## src/rtl/nibble_deser.sv

```systemverilog
// Serial-to-nibble deserializer with a one-deep holding register, overrun and framing flags.
// Zero latency: the nibble is held from the edge that samples its 4th bit; a full holding register drops new nibbles.
module nibble_deser (
  input  logic _CLK,
  input  logic _CLR,
  input  logic _SER,
  input  logic _SEN,
  input  logic _SYNC,
  input  logic _RDY,
  output logic _QA,
  output logic _QB,
  output logic _QC,
  output logic _QD,
  output logic _VALID,
  output logic _BUSY,
  output logic _OVR,
  output logic _FERR
);

  typedef enum logic {
    IDLE  = 1'b0,
    SHIFT = 1'b1
  } state_e;

  state_e     state;
  logic [1:0] cnt_q, cnt_d;
  logic [2:0] stg_q, stg_d;
  // hold_q is {QA, QB, QC, QD}; stg_q[0] holds the first sampled bit.
  logic [3:0] hold_q, hold_d;
  logic       valid_q, valid_d;
  logic       ovr_q, ovr_d;
  logic       ferr_q, ferr_d;
  logic       done;

  always_ff @(posedge _CLK or negedge _CLR) begin
    if (!_CLR) begin
      cnt_q   <= 2'd0;
      stg_q   <= 3'b000;
      hold_q  <= 4'b0000;
      valid_q <= 1'b0;
      ovr_q   <= 1'b0;
      ferr_q  <= 1'b0;
    end else begin
      cnt_q   <= cnt_d;
      stg_q   <= stg_d;
      hold_q  <= hold_d;
      valid_q <= valid_d;
      ovr_q   <= ovr_d;
      ferr_q  <= ferr_d;
    end
  end

  always_comb begin
    state   = (cnt_q == 2'd0) ? IDLE : SHIFT;
    cnt_d   = cnt_q;
    stg_d   = stg_q;
    hold_d  = hold_q;
    valid_d = valid_q;
    ovr_d   = ovr_q;
    ferr_d  = ferr_q;
    done    = 1'b0;

    if (_SEN) begin
      if (_SYNC) begin
        if (state == SHIFT) ferr_d = 1'b1;
        stg_d = {2'b00, _SER};
        cnt_d = 2'd1;
      end else begin
        case (cnt_q)
          2'd0: begin stg_d[0] = _SER; cnt_d = 2'd1; end
          2'd1: begin stg_d[1] = _SER; cnt_d = 2'd2; end
          2'd2: begin stg_d[2] = _SER; cnt_d = 2'd3; end
          default: begin
            done  = 1'b1;
            stg_d = 3'b000;
            cnt_d = 2'd0;
          end
        endcase
      end
    end

    if (valid_q && _RDY) valid_d = 1'b0;

    // A transfer on the completing edge frees the holding register for the new nibble.
    if (done) begin
      if (!valid_q || _RDY) begin
        hold_d  = {_SER, stg_q[2], stg_q[1], stg_q[0]};
        valid_d = 1'b1;
      end else begin
        ovr_d = 1'b1;
      end
    end
  end

  assign _QA    = hold_q[3];
  assign _QB    = hold_q[2];
  assign _QC    = hold_q[1];
  assign _QD    = hold_q[0];
  assign _VALID = valid_q;
  assign _BUSY  = (state == SHIFT);
  assign _OVR   = ovr_q;
  assign _FERR  = ferr_q;

endmodule

```

## config.mk

```make
export PLATFORM = asap7
export DESIGN_NAME = nibble_deser
export DESIGN_NICKNAME = d
export VERILOG_FILES = /design/src/rtl/nibble_deser.sv
export SDC_FILE = /design/constraint.sdc
export NUM_CORES = 1
export LEC_CHECK = 0
export BUFFER_PORTS_ARGS = -buffer_cell BUFx3_ASAP7_75t_R
export CORE_UTILIZATION = 53
export CORNER = TC
export CTS_CLUSTER_DIAMETER = 8
export DETAILED_ROUTE_END_ITERATION = 10
export GPL_TIMING_DRIVEN = 0
export PLACE_DENSITY = 0.85
export SLEW_MARGIN = 20
export SYNTH_ARGS = -nofsm -noshare
export SYNTH_HDL_FRONTEND = slang
export SYNTH_SLANG_ARGS = --single-unit
```

## constraint.sdc

```tcl
# times in ps, capacitances in fF
create_clock -name _CLK -period 220 [get_ports _CLK]
set_input_delay 44 -clock _CLK [delete_from_list [all_inputs] [get_ports _CLK]]
set_output_delay 44 -clock _CLK [all_outputs]
set_load 2 [all_outputs]
```

-- Word-level counts from Yosys, hierarchy flattened
Index checks and enable logic that the tools add are counted.
W data, S select, Z words.
- logic and storage cells: 42
- bits in registers: 12
- input port bits: 6
- output and inout port bits: 8
- multiplexer cells: 13
- reductions and logical operators: 14
- equality and inequality tests: 5
- bitwise logic cells: 2
- operator list (operator ; number):
    $reduce_and A2 Y1 ; 5
    $mux W1 ; 7
    $ne A2 B1 Y1 const B ; 3
    $pmux W1 S2 ; 3
    $pmux W2 S3 ; 1
    $reduce_or A2 Y1 ; 3
    $mux W3 ; 1
    $reduce_and A3 Y1 ; 1
    $reduce_or A3 Y1 ; 1
    $eq A2 B1 Y1 const B ; 1
    $eq A2 B2 Y1 const B ; 1
    $logic_not A2 Y1 ; 1
    $mux W2 ; 1
    $not A1 Y1 ; 2
    $logic_and A1 B1 Y1 ; 1
    $logic_not A1 Y1 ; 1
    $logic_or A1 B1 Y1 ; 1

-- Depth between registers and ports, before layout
Gate-level depths: netlist (run 1).
- word-level depth: 6
- depth in mapped cells: 4
- depth with buffers taken out: 3

-- Worst setup path after synthesis (run 1)
No wires, ideal clock.
- path kind: reg2reg
- start: register cnt_q[0]
- end: register hold_q[0]
- cell stages (with the launch flop): 4
- data required time: 201.2 ps
- arrival time: 170.4 ps
- setup slack: 30.8 ps
- path buffers: 0
- cells stage by stage: DFFASRHQNx1 -> INVx1 -> AND5x2 -> OA21x2
- longest elaborated chain between the ends: 6
- ends and longest elaborated chain (element ; line ; RTL):
    start: declaration ; 26 ; logic [1:0] cnt_q, cnt_d;
    start signal: assignment ; 44 ; cnt_q <= cnt_d;
    $eq A2 B2 Y1, or another cell as far along ; 69 ; case (cnt_q)
    $reduce_or A3 Y1 (no source line) (*) ; -- ;
    $mux W1 (*) ; 69 ;
    $mux W1 (*) ; 64 ; if (_SYNC) begin
    $mux W1 (*) ; 63 ; if (_SEN) begin
    $reduce_and A2 Y1 (no source line) (*) ; -- ;
    end signal: assignment ; 46 ; hold_q <= hold_d;
    end: declaration ; 29 ; logic [3:0] hold_q, hold_d;
Mark *: on every way between the ends. The rest lies on a longest branch, timed or not.
A chain may end at the register's enable or synchronous reset.

-- Final worst setup path (run 1)
- start: register cnt_q[0]
- end: register valid_q (netlist: _VALID)
- longest elaborated chain between the ends: 6
- ends and longest elaborated chain (element ; line ; RTL):
    $eq A2 B2 Y1, or another cell as far along ; 69 ;
    $reduce_or A3 Y1 (no source line) (*) ; -- ;
    $mux W1 (*) ; 69 ;
    $mux W1 (*) ; 64 ;
    $mux W1 (*) ; 63 ;
    $mux W1 (*) ; 85 ; if (done) begin
    via valid_d ; 30 ; logic valid_q, valid_d;
    end signal: assignment ; 47 ; valid_q <= valid_d;
    end: declaration ; 30 ;
Mark *: on every way through the listed nets, which the timed path passes. The rest lies on a longest branch.

==> run summary, run 1 <==
Critical Path Fanout Max: 6
clock sink count: 12
first-pass GRT wire length: 254 um
Pwr Density: 16000 nW/um^2
HPWL Detailed: 113 um
buffers added on ports: 13
WS Path Type: reg2reg
endpoint class of the critical path: register
Rel. slew slack: 83.4%
final hold vios: 0
vias in the first global route: 627
routed length per placed instance: 1.25 um
Die ar.: 37.3 um^2
Clock Tree Root: BUFx2
Yosys reg bits: 12
DR top layer: M5
Core Area: 15.3 um^2
Chip Width: 6.11 um
clk slew on worst S/H paths: 21 ps
TritonRoute pass-1 iters: 1
fin cells: 119
wire length on M2: 53 um
final critical-path share of the clock period: 95.5%
FMAX: 4760 MHz
worst-margin pin slew: 53.0 ps
setup_tns: 0 ps
Cells after DPL: 113
CP cell instances: BUFx3 -> OR2x2 -> OR3x1 -> NAND2x1
final net count: 99
Max Slew Vio Count: 0
DP Worst Slack: 20.6 ps
CTS H-Tree Depth: 1
largest vdd supply drop: 3.76 mV
DRC Markers: 0
GPL Wtd Cong: 0.483
CTS tree: built
Worst EP arrival: 232 ps
CP max stage cell: DFFASRHQNx1
Post-CTS Resized: 0
final worst slack: 9.98 ps
Rows: 14
M3 wire len: 73 um
critical path's largest stage delay: 79 ps
ratio of cells with drive above 1 in the final layout: 37.4%
worst clock skew: 2.56 ps
Antenna Diode Count: 0
fin area: 11.9 um^2
die span in y: 6.11 um
Initial DRC Count: 0
Lkg Pwr: 7.97 nW
HP Class: in2async
Avg Vias per Cell: 5.57
Post-Synthesis Cells: 61
Syn Area/Cell: 0.147 um^2
CP Launch Type: register
total global routing overflow: 0
status: complete, no violations
worst-skew pair later-pin latency: 40 ps
setup violators final: 0
I/O pin count: 14
family with the most delay on the worst path: simple AND/OR/NAND/NOR gates
Crit path required time: 242 ps
gr usage total: 5.68%
clock buffer depth: 2
CP Buf/Inv Count: 1
Num CTS Buffers: 3
max-cap violations: 0
post-synth cell types: 22
Yosys Warn Count: 1
starting density of the core: 58.5%
largest net degree at the start of global routing: 13
area grow syn2layout: 32.4%
Seq/Total Area, Yosys: 50.8%
M4 wire length: 10 um
Antenna Nets Post-Route: 0
Cell Area, Synth: 8.95 um^2
placed cell area: 11.4 um^2
unrepaired setup endpoints after global routing: false
via count: 663
fillers: 80
final WL: 149 um
min Tclk post-route: 210 ps
## synthesized netlist by cell type (all sizes together)
library cell / n / share of area [%]
OA21: 6 / 6.8
AO32: 1 / 1.3
DFFASRHQN: 12 / 51
AND5: 2 / 4.6
OR2: 2 / 2.0
AND2: 1 / 0.98
INV: 15 / 7.7
AO21: 4 / 3.9
OR3: 2 / 2.0
OR5: 4 / 5.2
BUF: 1 / 1.6
AND3: 1 / 0.98
NAND2: 2 / 2.0
OAI21: 2 / 2.6
OAI22: 1 / 1.6
NOR2: 2 / 2.6
TIEHI: 1 / 0.49
OR4: 1 / 1.3
AO221: 1 / 1.6
## metal layers
layer  vias up  global-route usage (%)
M1         257                       -
M2         351                    11.1
M3          39                    11.1
M4          16                    2.13
M5           0                    3.76
M6           0                       0
M7           -                       0
## per-stage QoR
| step | hold WS (ps) | util, % | total power [W] |
|---|---|---|---|
| floorplan | 22.8 | - | 0.000130 |
| global placement | 43.2 | 74.4 | 0.000155 |
| detailed placement | 43.3 | 74.4 | 0.000156 |
| CTS | 11.4 | 76.3 | 0.000189 |
| global route | 10.5 | 77.4 | 0.000197 |
| finish | 11.8 | 77.4 | 0.000190 |
## state kept, by name, indices dropped and copies added, names as in the netlist
| signal | cells |
|---|---|
| hold_q | 4 |
| stg_q | 3 |
| cnt_q | 2 |
| _FERR | 1 |
| _OVR | 1 |
| _VALID | 1 |
## cell usage in the layout (no fill, tap or decap), drive strengths merged
master | synthesis | routed
AND3 | 1 | 1
NAND2 | 2 | 2
AO32 | 1 | 1
BUF | 1 | 20
AO221 | 1 | 1
AND2 | 1 | 1
OA21 | 6 | 6
AO21 | 4 | 4
NOR2 | 2 | 2
OR2 | 2 | 2
TIEHI | 1 | 12
DFFASRHQN | 12 | 12
AND5 | 2 | 2
OAI21 | 2 | 2
OR4 | 1 | 1
OR5 | 4 | 4
OAI22 | 1 | 1
OR3 | 2 | 2
INV | 15 | 15
## timing repair
item | 4_1_cts | 5_1_grt
endpoints found under the setup margin | 0 | 1
hold endpoints to repair | 12 | 0
setup buffers | 0 | 2
hold buffers | 1 | 0
## layout make-up
cell class | instances | area, um^2 | area share (%)
plain buffers | 1 | 0.146 | 1.23
tie cells | 12 | 0.525 | 4.43
well taps | 28 | 0.816 | 6.89
clock buffers | 3 | 0.219 | 1.85
repair buffers | 16 | 1.39 | 11.7
inverters | 15 | 0.685 | 5.78
flip-flops and latches | 12 | 4.55 | 38.4
multi-input cells | 32 | 3.53 | 29.8
## cell families after synthesis
| group | count (synthesis) | share of synthesized area (%) |
|---|---|---|
| AND/OR/NAND/NOR | 17 | 21.5 |
| flip-flops | 12 | 50.8 |
| buffers and inverters | 16 | 9.28 |
| other | 1 | 0.489 |
| AO/OA/AOI/OAI | 15 | 17.9 |
## report_power, final
part            total, W  internal (W)  switching, W
sequential     0.0000838     0.0000759    0.00000790
combinational  0.0000731     0.0000381     0.0000350
clock          0.0000332     0.0000141     0.0000191
total           0.000190      0.000128     0.0000620
## worst paths after layout
path / start / to / slack, ps / cells after the start
setup / recovery: cnt_q[0] / _VALID / 10 / 4
hold / removal: _CLR / _OVR / 12 / 2
setup reg to reg: cnt_q[0] / _VALID / 10 / 4
min in group _CLK: _SER / stg_q[1] / 24 / 3
max in group asynchronous: _CLR / stg_q[0] / 192 / 2
hold reg to reg: _OVR / _OVR / 57 / 1
Power figures use the tool's default switching activity.
==> run 2: changes to the inputs <==
--- a/config.mk
+++ b/config.mk
@@ -5,13 +5,14 @@
 export SDC_FILE = /design/constraint.sdc
 export NUM_CORES = 1
 export LEC_CHECK = 0
+export ABC_AREA = 1
 export BUFFER_PORTS_ARGS = -buffer_cell BUFx3_ASAP7_75t_R
-export CORE_UTILIZATION = 53
+export CORE_UTILIZATION = 54
 export CORNER = TC
 export CTS_CLUSTER_DIAMETER = 8
 export DETAILED_ROUTE_END_ITERATION = 10
 export GPL_TIMING_DRIVEN = 0
-export PLACE_DENSITY = 0.85
+export PLACE_DENSITY = 0.86
 export SLEW_MARGIN = 20
 export SYNTH_ARGS = -nofsm -noshare
 export SYNTH_HDL_FRONTEND = slang
==> run 2 against run 1 <==
  * Clock skew increased by 0.17 ps
  * Final cell count increased by 4.2%
  * Final area increased by 8.5%
  * Combinational power increased by 6.4%
  * Global-route usage about the same
  * Register-to-register slack got worse by 5 ps
  * Total power decreased by 3.2%
  * Critical path type is now reg2out
  * Critical endpoint is now _BUSY
  * Largest cell class unchanged
==> run summary, run 2 <==
status: complete, no violations
final net count: 102
FMAX: 4630 MHz
Worst R2R Path Depth: 7
post-synth cell types: 21
top post-synthesis cells by count: DFFASRHQNx1 (12), INVx1 (11), OAI21x1 (11), AO21x1 (4), AOI21x1 (4)
buffers added on ports: 13
CP cell instances: BUFx12 -> NAND2x2 -> BUFx6f
vias in the first global route: 644
min Tclk post-route: 216 ps
top cell type's share of synthesized area: 46.4%
ratio of cells with drive above 1 in the final layout: 35.1%
worst-skew pair later-pin latency: 39 ps
R2R Path End: hold_q[2]
via count: 630
Rows: 15
Pwr Density: 14300 nW/um^2
compound-cell area share of the yosys netlist: 23.9%
WS Path Type: reg2out
CP Buf/Inv Count: 2
Rel. slew slack: 85.8%
Lkg Pwr: 8.83 nW
gr usage total: 5.73%
Seq/Total Area, Yosys: 46.4%
clock group share of total power: 17.7%
Simple-Gate Fraction of Synth Area: 15.9%
Cell Area, Synth: 9.81 um^2
starting density of the core: 57.5%
Final Power: 0.000184 W
Max Slew Vio Count: 0
clk slew on worst S/H paths: 20 ps
largest net degree at the start of global routing: 13
die span in y: 6.26 um
Num CTS Buffers: 3
first-pass GRT wire length: 265 um
sequential share of power: 40.0%
Antenna Diode Count: 0
GPL Wtd Cong: 0.460
top post-synthesis cells by area: DFFASRHQNx1 (46%), OAI21x1 (13%), INVx1 (4.9%), AOI21x1 (4.8%), NAND2x2 (4.5%)
clock sink count: 12
CP max stage cell: DFFASRHQNx1
internal power: 0.000118 W
Critical Path Fanout Max: 4
largest register by flop count: hold_q
HP Class: in2async
Sw Share: 35.9%
I/O pin count: 14
Largest register FFs: 4
adder and majority cell fraction of the synthesized area: 0%
combinational fraction of design power: 42.3%
area grow syn2layout: 31.1%
Yosys reg bits: 12
final critical-path share of the clock period: 98.2%
Post-Synthesis Cells: 64
worst clock skew: 2.74 ps
setup violators final: 0
largest registers: hold_q x4, stg_q x3, cnt_q x2
setup_tns: 0 ps
clock buffer depth: 2
CTS tree: built
Levels on crit path: 3
HPWL Detailed: 127 um
R2R setup slack: 5 ps
commonest non-fill, non-tap cell in the layout: BUFx3
Chip Width: 6.26 um
Clock Tree Root: BUFx2
family with the most delay on the worst path: flip-flops
largest vdd supply drop: 3.97 mV
top_reg_cell synth: DFFASRHQNx1
most frequent cell after synthesis: DFFASRHQNx1
total global routing overflow: 0
Core Area: 17.1 um^2
CP Launch Type: register
Antenna Nets Post-Route: 0
XOR/XNOR Fraction of Synth Area: 1.63%
max-cap violations: 0
largest family of logic cells by synthesized area: compound AO/OA/AOI/OAI gates
CTS H-Tree Depth: 1
routed length per placed instance: 1.22 um
DRC Markers: 0
most frequent cells in the layout: BUFx3 (13), DFFASRHQNx1 (12), TIEHIx1 (12), INVx1 (11), OAI21x1 (11)
worst flop-to-flop path startpoint: cnt_q[1]
Yosys Warn Count: 1
area leader, netlist: DFFASRHQNx1
Crit path required time: 176 ps
worst-margin pin slew: 45.3 ps
critical path's largest stage delay: 63 ps
Net Sw Power: 0.0000661 W
Initial DRC Count: 17
final WL: 151 um
FFs w/ async S/R, synth: 100%
TritonRoute pass-1 iters: 2
endpoint class of the critical path: output pin
Avg Vias per Cell: 5.08
final hold vios: 0
Worst EP arrival: 172 ps
Die ar.: 39.2 um^2
Syn Area/Cell: 0.153 um^2
==> run 2: layout make-up <==
type | count | area, um^2
flip-flops and latches | 12 | 4.55
clock buffers | 3 | 0.219
inverters | 14 | 0.744
tie cells | 12 | 0.525
fillers | 88 | 4.20
plain buffers | 2 | 0.379
multi-input cells | 35 | 4.07
repair buffers | 16 | 1.50
well taps | 30 | 0.875
==> run 2: what timing repair did <==
item                                    in CTS  in global routing
cloned                                       0                  0
endpoints found under the setup margin       1                  2
endpoints found under the hold margin       12                  0
pin swaps                                    0                  1
hold buffers                                 1                  0
gates resized for setup                      1                  1
setup buffers                                2                  0
==> run 2: per-stage QoR <==
step / util (%) / worst slack [ps] / hold WS, ps / cells / cell area (um^2)
global route: 75.4 / -0.396 / 12.5 / 124 / 12.9
CTS: 75.0 / 3.25 / 12.1 / 124 / 12.8
floorplan: - / 29.6 / 22.8 / 75 / 10.3
finish: 75.4 / 4.01 / 12.2 / 124 / 12.9
detailed placement: 72.1 / 19.5 / 43.4 / 118 / 12.3
global placement: 72.1 / 21.4 / 43.6 / 118 / 12.3
==> run 2: layer usage <==
metal | global-route usage (%) | vias to the layer above | routed length (um) | share of wire [%]
M1 | - | 247 | - | -
M2 | 10.5 | 339 | 46 | 30
M3 | 11.7 | 36 | 76 | 50
M4 | 2.67 | 8 | 17 | 11
M5 | 3.33 | 0 | 10 | 6.6
M6 | 0 | 0 | 0 | 0
M7 | 0 | - | 0 | 0
==> run 2: worst max-delay path by stage <==
stage | endpoint | start | slack, ps
global placement | hold_q[2] | cnt_q[1] | 21
detailed placement | hold_q[2] | cnt_q[1] | 20
finish | _BUSY | cnt_q[1] | 4
floorplan | hold_q[0] | cnt_q[1] | 30
CTS | _BUSY | cnt_q[1] | 3
global route | _BUSY | cnt_q[1] | -0.4
==> run 2: kinds of logic after synthesis <==
kind of cell	after synthesis
other cells	1
compound gates	21
flops	12
simple gates	13
xor+xnor	1
buf+inv	16
==> run 2: power by group through the flow <==
stage	combinational [W]	sequential, W	clock (W)
6_report	0.0000778	0.0000736	0.0000327
2_1_floorplan	0.0000526	0.0000747	0
3_3_place_gp	0.0000726	0.0000751	0
5_1_grt	0.0000820	0.0000743	0.0000345
4_1_cts	0.0000776	0.0000737	0.0000331
3_5_place_dp	0.0000739	0.0000755	0
